File: src/rtl/reg_write_arbiter_pkg.sv
// Shared types and constants for the register-file write-port arbiter.
// Imported by the arbiter top and its round-robin picker.
package reg_write_arbiter_pkg;

    localparam int N_REQ = 4;

    typedef enum logic {
        ST_IDLE  = 1'b0,
        ST_GRANT = 1'b1
    } state_e;

    function automatic logic [N_REQ-1:0] onehot4(input logic [1:0] idx);
        return 4'b0001 << idx;
    endfunction

endpackage

File: src/rtl/reg_write_arbiter_rr_pick.sv
// Rotated 4-input priority encoder: first set REQ bit scanning
// PTR, PTR+1, ... (mod 4).
module rr_pick
    import reg_write_arbiter_pkg::*;
(
    input  logic [N_REQ-1:0] REQ,
    input  logic [1:0]       PTR,
    output logic             VALID,
    output logic [1:0]       IDX
);

    logic [1:0] cand;

    // Scan from farthest to nearest so the nearest hit is the last write.
    always_comb begin
        VALID = |REQ;
        IDX   = PTR;
        cand  = PTR;
        for (int k = N_REQ - 1; k >= 0; k--) begin
            cand = PTR + 2'(k);
            if (REQ[cand]) begin
                IDX = cand;
            end
        end
    end

endmodule

File: src/rtl/reg_write_arbiter.sv
// Round-robin arbiter sharing the single regfile write port among
// four requesters, with capped burst length and registered write outputs.
module reg_write_arbiter
    import reg_write_arbiter_pkg::*;
#(
    parameter int DATA_W   = 8,
    parameter int ADDR_W   = 2,
    parameter int HOLD_MAX = 4
) (
    input  logic                    CLK,
    input  logic                    RST_N,
    input  logic [N_REQ-1:0]        REQ,
    input  logic [N_REQ-1:0]        LAST,
    input  logic [N_REQ*DATA_W-1:0] WDATA,
    input  logic [N_REQ*ADDR_W-1:0] WADDR,
    output logic [N_REQ-1:0]        GNT,
    output logic [1:0]              SEL,
    output logic                    BUSY,
    output logic                    REG_WE,
    output logic [ADDR_W-1:0]       REG_WADDR,
    output logic [DATA_W-1:0]       REG_WDATA
);

    state_e             state_q, state_d;
    logic [1:0]         ptr_q, ptr_d;
    logic [3:0]         beat_q, beat_d;
    logic [N_REQ-1:0]   gnt_q, gnt_d;
    logic [1:0]         sel_q, sel_d;
    logic               we_q, we_d;
    logic [ADDR_W-1:0]  waddr_q, waddr_d;
    logic [DATA_W-1:0]  wdata_q, wdata_d;

    logic               pick_valid;
    logic [1:0]         pick_idx;
    logic               accept;
    logic [3:0]         beat_inc;

    rr_pick u_pick (
        .REQ   (REQ),
        .PTR   (ptr_q),
        .VALID (pick_valid),
        .IDX   (pick_idx)
    );

    assign accept   = REQ[sel_q];
    assign beat_inc = beat_q + 4'd1;

    always_comb begin
        state_d = state_q;
        ptr_d   = ptr_q;
        beat_d  = beat_q;
        gnt_d   = gnt_q;
        sel_d   = sel_q;
        we_d    = 1'b0;
        waddr_d = waddr_q;
        wdata_d = wdata_q;
        unique case (state_q)
            ST_IDLE: begin
                if (pick_valid) begin
                    state_d = ST_GRANT;
                    gnt_d   = onehot4(pick_idx);
                    sel_d   = pick_idx;
                    beat_d  = 4'd0;
                end
            end
            ST_GRANT: begin
                if (accept) begin
                    we_d    = 1'b1;
                    waddr_d = WADDR[sel_q*ADDR_W +: ADDR_W];
                    wdata_d = WDATA[sel_q*DATA_W +: DATA_W];
                    beat_d  = beat_inc;
                end
                // Release on drop, LAST, or the burst cap; the final beat still writes.
                if (!accept || LAST[sel_q] || beat_inc == 4'(HOLD_MAX)) begin
                    state_d = ST_IDLE;
                    gnt_d   = '0;
                    sel_d   = 2'd0;
                    ptr_d   = sel_q + 2'd1;
                end
            end
            default: begin
                state_d = ST_IDLE;
                gnt_d   = '0;
                sel_d   = 2'd0;
            end
        endcase
    end

    always_ff @(posedge CLK or negedge RST_N) begin
        if (!RST_N) begin
            state_q <= ST_IDLE;
            ptr_q   <= 2'd0;
            beat_q  <= 4'd0;
            gnt_q   <= '0;
            sel_q   <= 2'd0;
            we_q    <= 1'b0;
            waddr_q <= '0;
            wdata_q <= '0;
        end else begin
            state_q <= state_d;
            ptr_q   <= ptr_d;
            beat_q  <= beat_d;
            gnt_q   <= gnt_d;
            sel_q   <= sel_d;
            we_q    <= we_d;
            waddr_q <= waddr_d;
            wdata_q <= wdata_d;
        end
    end

    assign GNT       = gnt_q;
    assign SEL       = sel_q;
    assign BUSY      = (state_q == ST_GRANT);
    assign REG_WE    = we_q;
    assign REG_WADDR = waddr_q;
    assign REG_WDATA = wdata_q;

endmodule

File: config.mk
export PLATFORM = asap7
export DESIGN_NAME = reg_write_arbiter
export DESIGN_NICKNAME = d
export VERILOG_FILES = /design/src/rtl/reg_write_arbiter_pkg.sv /design/src/rtl/reg_write_arbiter_rr_pick.sv /design/src/rtl/reg_write_arbiter.sv
export SDC_FILE = /design/constraint.sdc
export NUM_CORES = 1
export LEC_CHECK = 0
export BUFFER_PORTS_ARGS = -buffer_cell BUFx2_ASAP7_75t_R
export CORE_ASPECT_RATIO = 0.6
export CORE_MARGIN = 1
export CORE_UTILIZATION = 46
export CORNER = TC
export CTS_CLUSTER_DIAMETER = 10
export DETAILED_ROUTE_END_ITERATION = 16
export MAX_ROUTING_LAYER = M5
export PLACE_DENSITY = 0.89
export SKIP_CTS_REPAIR_TIMING = 1
export SYNTH_ARGS = -nofsm -noshare
export SYNTH_HDL_FRONTEND = slang
export SYNTH_SLANG_ARGS = --single-unit
File: constraint.sdc
# times in ps, capacitances in fF
create_clock -name CLK -period 231 [get_ports CLK]
set_input_delay 11.55 -clock CLK [delete_from_list [all_inputs] [get_ports CLK]]
set_output_delay 11.55 -clock CLK [all_outputs]
set_load 0.5 [all_outputs]
==> results of run 1 <==
==> worst paths after layout <==
kind,to,cells past startpoint,start
worst max-delay path,REG_WDATA[6]$_DFFE_PN0P_,6,SEL[0]$_DFFE_PN0P_
worst min-delay path,REG_WDATA[6]$_DFFE_PN0P_,3,RST_N
worst max register to register,REG_WDATA[6]$_DFFE_PN0P_,6,SEL[0]$_DFFE_PN0P_
worst min register to register,REG_WADDR[1]$_DFFE_PN0P_,1,REG_WADDR[1]$_DFFE_PN0P_
max in group asynchronous,REG_WDATA[4]$_DFFE_PN0P_,3,RST_N
min in group CLK,REG_WADDR[0]$_DFFE_PN0P_,5,WADDR[6]
==> per-stage QoR <==
step	setup WS (ps)	instance area (sq um)	instances	TNS (ps)
2_1_floorplan	-30.24	25.70	224	-349.1
5_1_grt	-40.05	32.92	344	-753.5
4_1_cts	-37.82	32.43	340	-594.7
3_3_place_gp	-25.24	32.21	337	-467.5
6_report	-32.04	32.92	344	-571.0
3_5_place_dp	-32.61	32.21	337	-585.6
==> cell families after synthesis <==
| family | count (synthesis) | synth area share [%] |
|---|---|---|
| AOI/OAI and AO/OA | 62 | 29.69 |
| buffers and inverters | 60 | 13.18 |
| and+or+nand+nor | 53 | 19.24 |
| DFF | 24 | 37.05 |
| xor gates and xnor gates | 1 | 0.6532 |
| other | 1 | 0.1781 |
==> state kept, by name, summed over array words and instances, names as in the netlist <==
signal,cells
BUSY,1
GNT,4
REG_WADDR,2
REG_WDATA,8
REG_WE,1
SEL,2
beat_q,4
ptr_q,2
==> power by group <==
group	total [uW]	internal [uW]	leakage, uW	switching [uW]
Sequential	231	191	0.00399	40.2
Clock	49.6	13.7	0.000205	36.0
Combinational	554	284	0.0185	270
==> tightest hold or removal path: stages <==
cell	delay [ps]
BUFx2_ASAP7_75t_R	13
BUFx2_ASAP7_75t_R	16
BUFx2_ASAP7_75t_R	52
==> metal layers <==
| layer | GRT usage [%] | up-vias |
|---|---|---|
| M1 | - | 854 |
| M2 | 22.31 | 1131 |
| M3 | 13.68 | 192 |
| M4 | 3.680 | 26 |
| M5 | 2.409 | 0 |
| M6 | - | 0 |
| M7 | - | - |
==> synth_stat cells, drive strengths merged <==
library cell / instances / area (sq um)
AND2: 7 / 0.6707
AND3: 3 / 0.2624
AND4: 1 / 0.1021
AO21: 6 / 0.5249
AO22: 3 / 0.3937
AO222: 1 / 0.1750
AO32: 6 / 0.6998
AOI21: 4 / 0.4666
AOI211: 2 / 0.3499
AOI22: 1 / 0.1458
BUF: 11 / 1.064
DFFASRHQN: 24 / 9.098
INV: 49 / 2.172
NAND2: 23 / 2.012
NOR2: 1 / 0.08748
OA21: 1 / 0.1021
OA211: 24 / 2.799
OAI21: 14 / 1.633
OR2: 1 / 0.08748
OR3: 16 / 1.400
OR4: 1 / 0.1021
TIEHI: 1 / 0.04374
XNOR2: 1 / 0.1604
==> layout make-up <==
type | count | area [sq um]
clock buffer | 3 | 0.2187
fill | 291 | 17.82
inverter | 49 | 2.260
multi-input combinational | 116 | 12.23
sequential | 24 | 9.098
tap | 40 | 1.166
tie | 24 | 1.050
timing repair buffer | 88 | 6.896
==> run summary, run 1 <==
In the finished design, the share of the clock period the worst path needs comes to 113.9%. The standard cell core area came out at 50.74 sq um. The slowest stage of the critical path belongs to the cell DFFASRHQNx1_ASAP7_75t_R. The type of the tightest min-delay check is in -> async. The maximum fanout along the worst path works out to 10. Measured against its own limit, the worst slew margin works out to 67.20%. The total of warnings raised by yosys was 1.

The final-report max-slew violation count is 0, and the fraction of layout cells with a size suffix above 1 is 42.43%. In the detailed route, the total length drawn on M3 is 235 um. In the global route stage, overall resource usage came out at 11.11%. The HPWL after detailed placement is 485.4 um.

After synthesis, the netlist uses 27 different library cells. The run finished, with violations left. The data required time of the critical path was 261 ps. The tightest hold path in the finished design has a slack of 1.587 ps. STA puts the critical path data arrival time at 293 ps.

For the worst-skew pair, the clock arrives at the later sink with an insertion delay of 49 ps. The run gives 9.247 mV as the worst IR drop on VDD. The final reports fail on negative setup slack. Across all register-to-register paths, the minimum setup slack is -32 ps. The power density normalized to cell area is 25370 nW/um^2, and the number of nets in the layout is 356. The clock period minus worst slack is 263.0 ps, and the total congestion overflow is 0. The design draws 835.3 uW. The count of mapped cells out of synthesis is 201, and the final hold violation count is 0. Static timing analysis puts the maximum clock frequency at 3.802 GHz. The count of nets left with antenna violations once routing finished came out at 0.

Entering global routing, the biggest net connects 25 pins. In the detailed route, the total length drawn on M4 is 85 um. Traced cell by cell, the critical path runs through INVx2 > AOI211x1 > OR3x1 > BUFx3 > OR3x1 > OAI21x1. The mapped netlist covers 24.55 sq um. In the routed layout, each cell is associated on average with a via count of 6.404. The tools report the final core utilization as 64.89%. The die boundary height is 7.659 um, and the number of antenna repair diodes is 0. After clock tree synthesis, the clock-pin slew on the worst setup and hold paths is 39 ps. The final setup slack of the worst path came out at -32.04 ps. The kind of critical path is reg -> reg. For this design the static power due to leakage is 0.02269 uW.

The tools report the remaining design rule violation count as 0. In this design, the critical path's most frequently occurring cell is OR3x1_ASAP7_75t_R. The via count of the routed design was 2203. The clock skew is 4.447 ps, and the worst stage delay on the critical path is 86 ps.

For this design, the sink count on the clock tree is 24. The transition time at the pin with the least slew margin is 104.9 ps, and the flop and latch count out of synthesis is 24. The logs give 1 for the CTS H-tree depth and 87.55 sq um for the die outline area. The area growth from synthesis to final layout is 34.08%, and the initial core utilization is 48.39%. The worst setup path is launched from a register. Counting the buffers created by CTS gives 3. The count of endpoints failing setup in the final report is 24, and the total detailed-routing wirelength is 586 um. The number of global-route vias before repair came out at 2019.

The tools report the M2 wire length as 242 um. The critical path buffer and inverter count came out at 2. Die width: 11.43 um.

The cell family contributing the most delay on the critical path is flip-flops. During placement, the flow inserted port buffers numbering 67. Max-cap violations in this run came to 0.

The pre-antenna-repair detailed-routing pass consisted of 3 iterations. The number of rows in the core area was 20. Leaving out fill and tap cells, the most frequent cell in the layout is BUFx2_ASAP7_75t_R. The kind of end point of the critical path is a register.

Post-synthesis area per instance: 0.1222 sq um. The cell at the root of the clock tree is BUFx2_ASAP7_75t_R. TritonCTS built the clock tree. The average wire length per cell after detail routing was 1.703 um; the first-pass GRT wire length was 974 um. The worst-case clock buffer depth came out at 2. Setup repair after global routing could not meet its margin everywhere. In this run, the number of DRC markers left after iteration 0 of detailed routing was 49.

The logs give 37.05% for the sequential-to-total area share from yosys stat and 0.6234 for the routability congestion estimate from global placement. The top cell types in the final layout, fill and taps aside, are 72 x BUFx2_ASAP7_75t_R, 47 x INVx1_ASAP7_75t_R, 24 x DFFASRHQNx1_ASAP7_75t_R, 24 x TIEHIx1_ASAP7_75t_R, 24 x OA211x2_ASAP7_75t_R. In this run the count of I/O pins placed on the die edge is 68.

Top layer reached by signal wires: M5.
No activity file was read; power rests on OpenSTA's default activity.
==> run 2, diff against run 1 <==
--- a/config.mk
+++ b/config.mk
@@ -13,8 +13,10 @@
 export CTS_CLUSTER_DIAMETER = 10
 export DETAILED_ROUTE_END_ITERATION = 16
 export MAX_ROUTING_LAYER = M5
-export PLACE_DENSITY = 0.89
+export PLACE_DENSITY = 0.85
 export SKIP_CTS_REPAIR_TIMING = 1
 export SYNTH_ARGS = -nofsm -noshare
 export SYNTH_HDL_FRONTEND = slang
+export SYNTH_HIERARCHICAL = 1
+export SYNTH_MINIMUM_KEEP_SIZE = 0
 export SYNTH_SLANG_ARGS = --single-unit
==> run 2 against run 1 <==
  * Highest routed layer unchanged
  * Largest power group unchanged
  * Largest cell class unchanged
  * Count of clock-buffer cells in the layout unchanged
  * Global-route usage shrank 0.21 points
  * Setup slack worse by 3.7 ps
  * The flow still finishes with violations (negative setup slack)
  * Sequential cell count is the same
  * Worst hold slack worse by 0.63 ps
==> run summary, run 2 <==
The element type at the critical path start was a register (unchanged). The standard cell core area was 51.03 sq um (was 50.74 sq um); the count of mapped cells out of synthesis was 205 (was 201). The I/O pin total is 68 (unchanged). The logs give 9.176 mV (was 9.247 mV) for the worst IR drop on VDD and 2145 (was 2019) for the number of global-route vias before repair. The die width is 11.50 um (was 11.43 um), and the number of nets in the layout is 367 (was 356). The maximum fanout along the worst path was 7 (was 10); the timing-limited maximum frequency was 3.748 GHz (was 3.802 GHz). Top area cells in the synthesized netlist: DFFASRHQNx1_ASAP7_75t_R 37%, OA211x2_ASAP7_75t_R 12%, INVx1_ASAP7_75t_R 8.6% (was DFFASRHQNx1_ASAP7_75t_R 37%, OA211x2_ASAP7_75t_R 11%, INVx1_ASAP7_75t_R 8.4%). Data arrival time of the critical path: 306 ps (was 293 ps).

The kind of end point of the critical path was a register (unchanged). TritonCTS built the clock tree. The total detailed-routing wirelength was 595 um (was 586 um); the number of maximum-capacitance constraint violations was 0 (unchanged).

The final antenna-violating net count was 0 (unchanged); the final cycle utilization of the critical path was 115.5% (was 113.9%). The flip-flop count of the largest register, all copies and words added is 8 (unchanged). The post-synthesis area per instance was 0.1214 sq um (was 0.1222 sq um); the clock net sink count was 24 (unchanged).

The async set-or-reset flop fraction in the synthesized netlist came out at 100.0% (unchanged). Setup repair after global routing could not meet its margin everywhere. The die boundary height came out at 7.698 um (was 7.659 um). For the initial core utilization, the log shows 48.77% (was 48.39%). The type of the tightest min-delay check is in -> async (unchanged). The flop and latch count out of synthesis is 24 (unchanged). The tools report the sequential-to-total area share from yosys stat as 36.56% (was 37.05%).

Most common library cells after synthesis: 49 x INVx1_ASAP7_75t_R, 25 x OA211x2_ASAP7_75t_R, 24 x DFFASRHQNx1_ASAP7_75t_R, 24 x NAND2x1_ASAP7_75t_R (was 47 x INVx1_ASAP7_75t_R, 24 x DFFASRHQNx1_ASAP7_75t_R, 24 x OA211x2_ASAP7_75t_R). The worst hold slack after final layout is 0.9617 ps (was 1.587 ps), and the fraction of layout cells with a size suffix above 1 is 44.94% (was 42.43%). The via count of the routed design was 2289 (was 2203); the CTS clock-pin slew for the worst setup and hold paths was 42 ps (was 39 ps). For the total congestion overflow, the log shows 0 (unchanged). The number of rows in the core area is 20 (unchanged). Cell type with the largest total area after synthesis: DFFASRHQNx1_ASAP7_75t_R (unchanged). The run gives 0 (unchanged) as the final hold violation count. The CTS H-tree depth was 1 (unchanged); the power density normalized to cell area was 24860 nW/um^2 (was 25370 nW/um^2). The total clock buffers created by CTS was 3 (unchanged).

The clock period minus worst slack came out at 266.8 ps (was 263.0 ps). The tools report the length of the first detailed-routing pass in iterations as 4 (was 3). The transition time at the pin with the least slew margin works out to 106.8 ps (was 104.9 ps). The tools report the worst-case clock buffer depth as 2 (unchanged). The violation count after the first detailed-routing iteration is 70 (was 49). The distinct cell type count of the synthesized netlist is 32 (was 27), and the routed via count divided by cell count is 6.430 (was 6.404). The final setup slack of the worst path was -35.78 ps (was -32.04 ps); the leakage power was 0.02494 uW (was 0.02269 uW). The insertion delay of the later-clocked pin in the worst-skew pair was 51 ps (was 49 ps). Violated checks: negative setup slack (unchanged).

The tools report the cell at the root of the clock tree as BUFx2_ASAP7_75t_R (unchanged). The kind of critical path is reg -> reg (unchanged). The most common cell after layout, fill and taps aside is BUFx2_ASAP7_75t_R (unchanged). The flow ran to the end, but the final reports show violations. The setup TNS after final layout was -679.9 ps (was -571.0 ps). The worst slew margin relative to its limit was 66.63% (was 67.20%). For the netlist area before placement, the log shows 24.89 sq um (was 24.55 sq um). The count of endpoints failing setup in the final report is 23 (was 24), and the number of port buffers is 67 (unchanged).

The tools report the remaining design rule violation count as 0 (unchanged). The logs give 0 (unchanged) for the number of antenna repair diodes and 88.50 sq um (was 87.55 sq um) for the die outline area. The average wire length per cell after detail routing was 1.671 um (was 1.703 um); the data required time of the critical path was 270 ps (was 261 ps). The routability congestion estimate from global placement is 0.5733 (was 0.6234), and the area growth from synthesis to final layout is 37.67% (was 34.08%). The first-pass GRT wire length is 966 um (was 974 um), and the total of warnings raised by yosys is 33 (was 1).

The largest net degree at the start of global routing was 25 (unchanged). The half-perimeter wire length of the detailed placement result is 489.3 um (was 485.4 um). The clock skew is 5.062 ps (was 4.447 ps), and the total global-route track usage is 10.90% (was 11.11%).

The leading register cell type out of synthesis was DFFASRHQNx1_ASAP7_75t_R (unchanged). The fraction of post-synthesis cell area in the top cell type by area was 36.56% (was 37.05%); the final-report max-slew violation count was 0 (unchanged). The most repeated cell in the gate-level netlist after synthesis was INVx1_ASAP7_75t_R (unchanged). Commonest cells after routing, fill and taps aside: 72 x BUFx2_ASAP7_75t_R, 47 x INVx1_ASAP7_75t_R, 25 x OA211x2_ASAP7_75t_R (was 72 x BUFx2_ASAP7_75t_R, 47 x INVx1_ASAP7_75t_R, 24 x DFFASRHQNx1_ASAP7_75t_R, 24 x TIEHIx1_ASAP7_75t_R, 24 x OA211x2_ASAP7_75t_R).
[run 2: cells by family after synthesis]
group | Yosys count | synth area share, %
other | 1 | 0.1757
flip-flops | 24 | 36.56
buffers and inverters | 62 | 12.77
AND/OR/NAND/NOR | 53 | 19.16
XOR/XNOR | 1 | 0.6444
AO/OA/AOI/OAI | 64 | 30.70
[run 2: cell type report]
class / count / area, sq um
Multi-Input combinational cell: 118 / 12.57
Sequential cell: 24 / 9.098
Timing Repair Buffer: 93 / 7.655
Tie cell: 24 / 1.050
Clock buffer: 3 / 0.2187
Tap cell: 40 / 1.166
Inverter: 53 / 2.435
Fill cell: 265 / 16.77
Clock inverter: 1 / 0.07290
[run 2: final timing paths]
path	end	depth (start not counted)	slack, ps	startpoint
max in group asynchronous	beat_q[3]$_DFFE_PN0P_	3	202	RST_N
min in group CLK	REG_WDATA[1]$_DFFE_PN0P_	5	5	WDATA[25]
worst min-delay path	SEL[0]$_DFFE_PN0P_	3	1	RST_N
worst min register to register	REG_WDATA[3]$_DFFE_PN0P_	1	54	REG_WDATA[3]$_DFFE_PN0P_
worst max-delay path	SEL[0]$_DFFE_PN0P_	6	-36	SEL[0]$_DFFE_PN0P_
worst max register to register	SEL[0]$_DFFE_PN0P_	6	-36	SEL[0]$_DFFE_PN0P_
[run 2: through the flow]
stage               total power [uW]  std cells  setup slack [ps]  utilization [%]  instance area [sq um]
floorplan                      611.8        228            -31.27                -                  25.95
global placement               767.7        348            -26.55            65.43                  33.39
detailed placement             776.6        348            -30.22            65.43                  33.39
CTS                            828.2        352            -34.53            66.00                  33.68
global route                   884.6        356            -41.40            67.14                  34.26
finish                         851.9        356            -35.78            67.14                  34.26
[run 2: per-layer routing]
layer | up-vias | global-route usage [%] | wire length, um
M4 | 35 | 2.065 | 68
M6 | 0 | - | 0
M2 | 1168 | 21.30 | 246
M5 | 0 | 3.324 | 35
M3 | 200 | 14.45 | 244
M7 | - | - | 0
M1 | 886 | - | -
[run 2: critical path, cell delays in order (launching register included)]
cell                     delay, ps
DFFASRHQNx1_ASAP7_75t_R         87
BUFx3_ASAP7_75t_R               38
NAND2x1_ASAP7_75t_R             16
OA211x2_ASAP7_75t_R             31
OA21x2_ASAP7_75t_R              26
AO22x2_ASAP7_75t_R              27
AO32x2_ASAP7_75t_R              30
[run 2: power breakdown]
| part | switching, uW | internal (uW) | leakage (uW) |
|---|---|---|---|
| logic | 262 | 296 | 0.0207 |
| clock network | 39.7 | 15.4 | 0.000281 |
| registers | 46.7 | 192 | 0.00397 |
| total | 348 | 504 | 0.0249 |
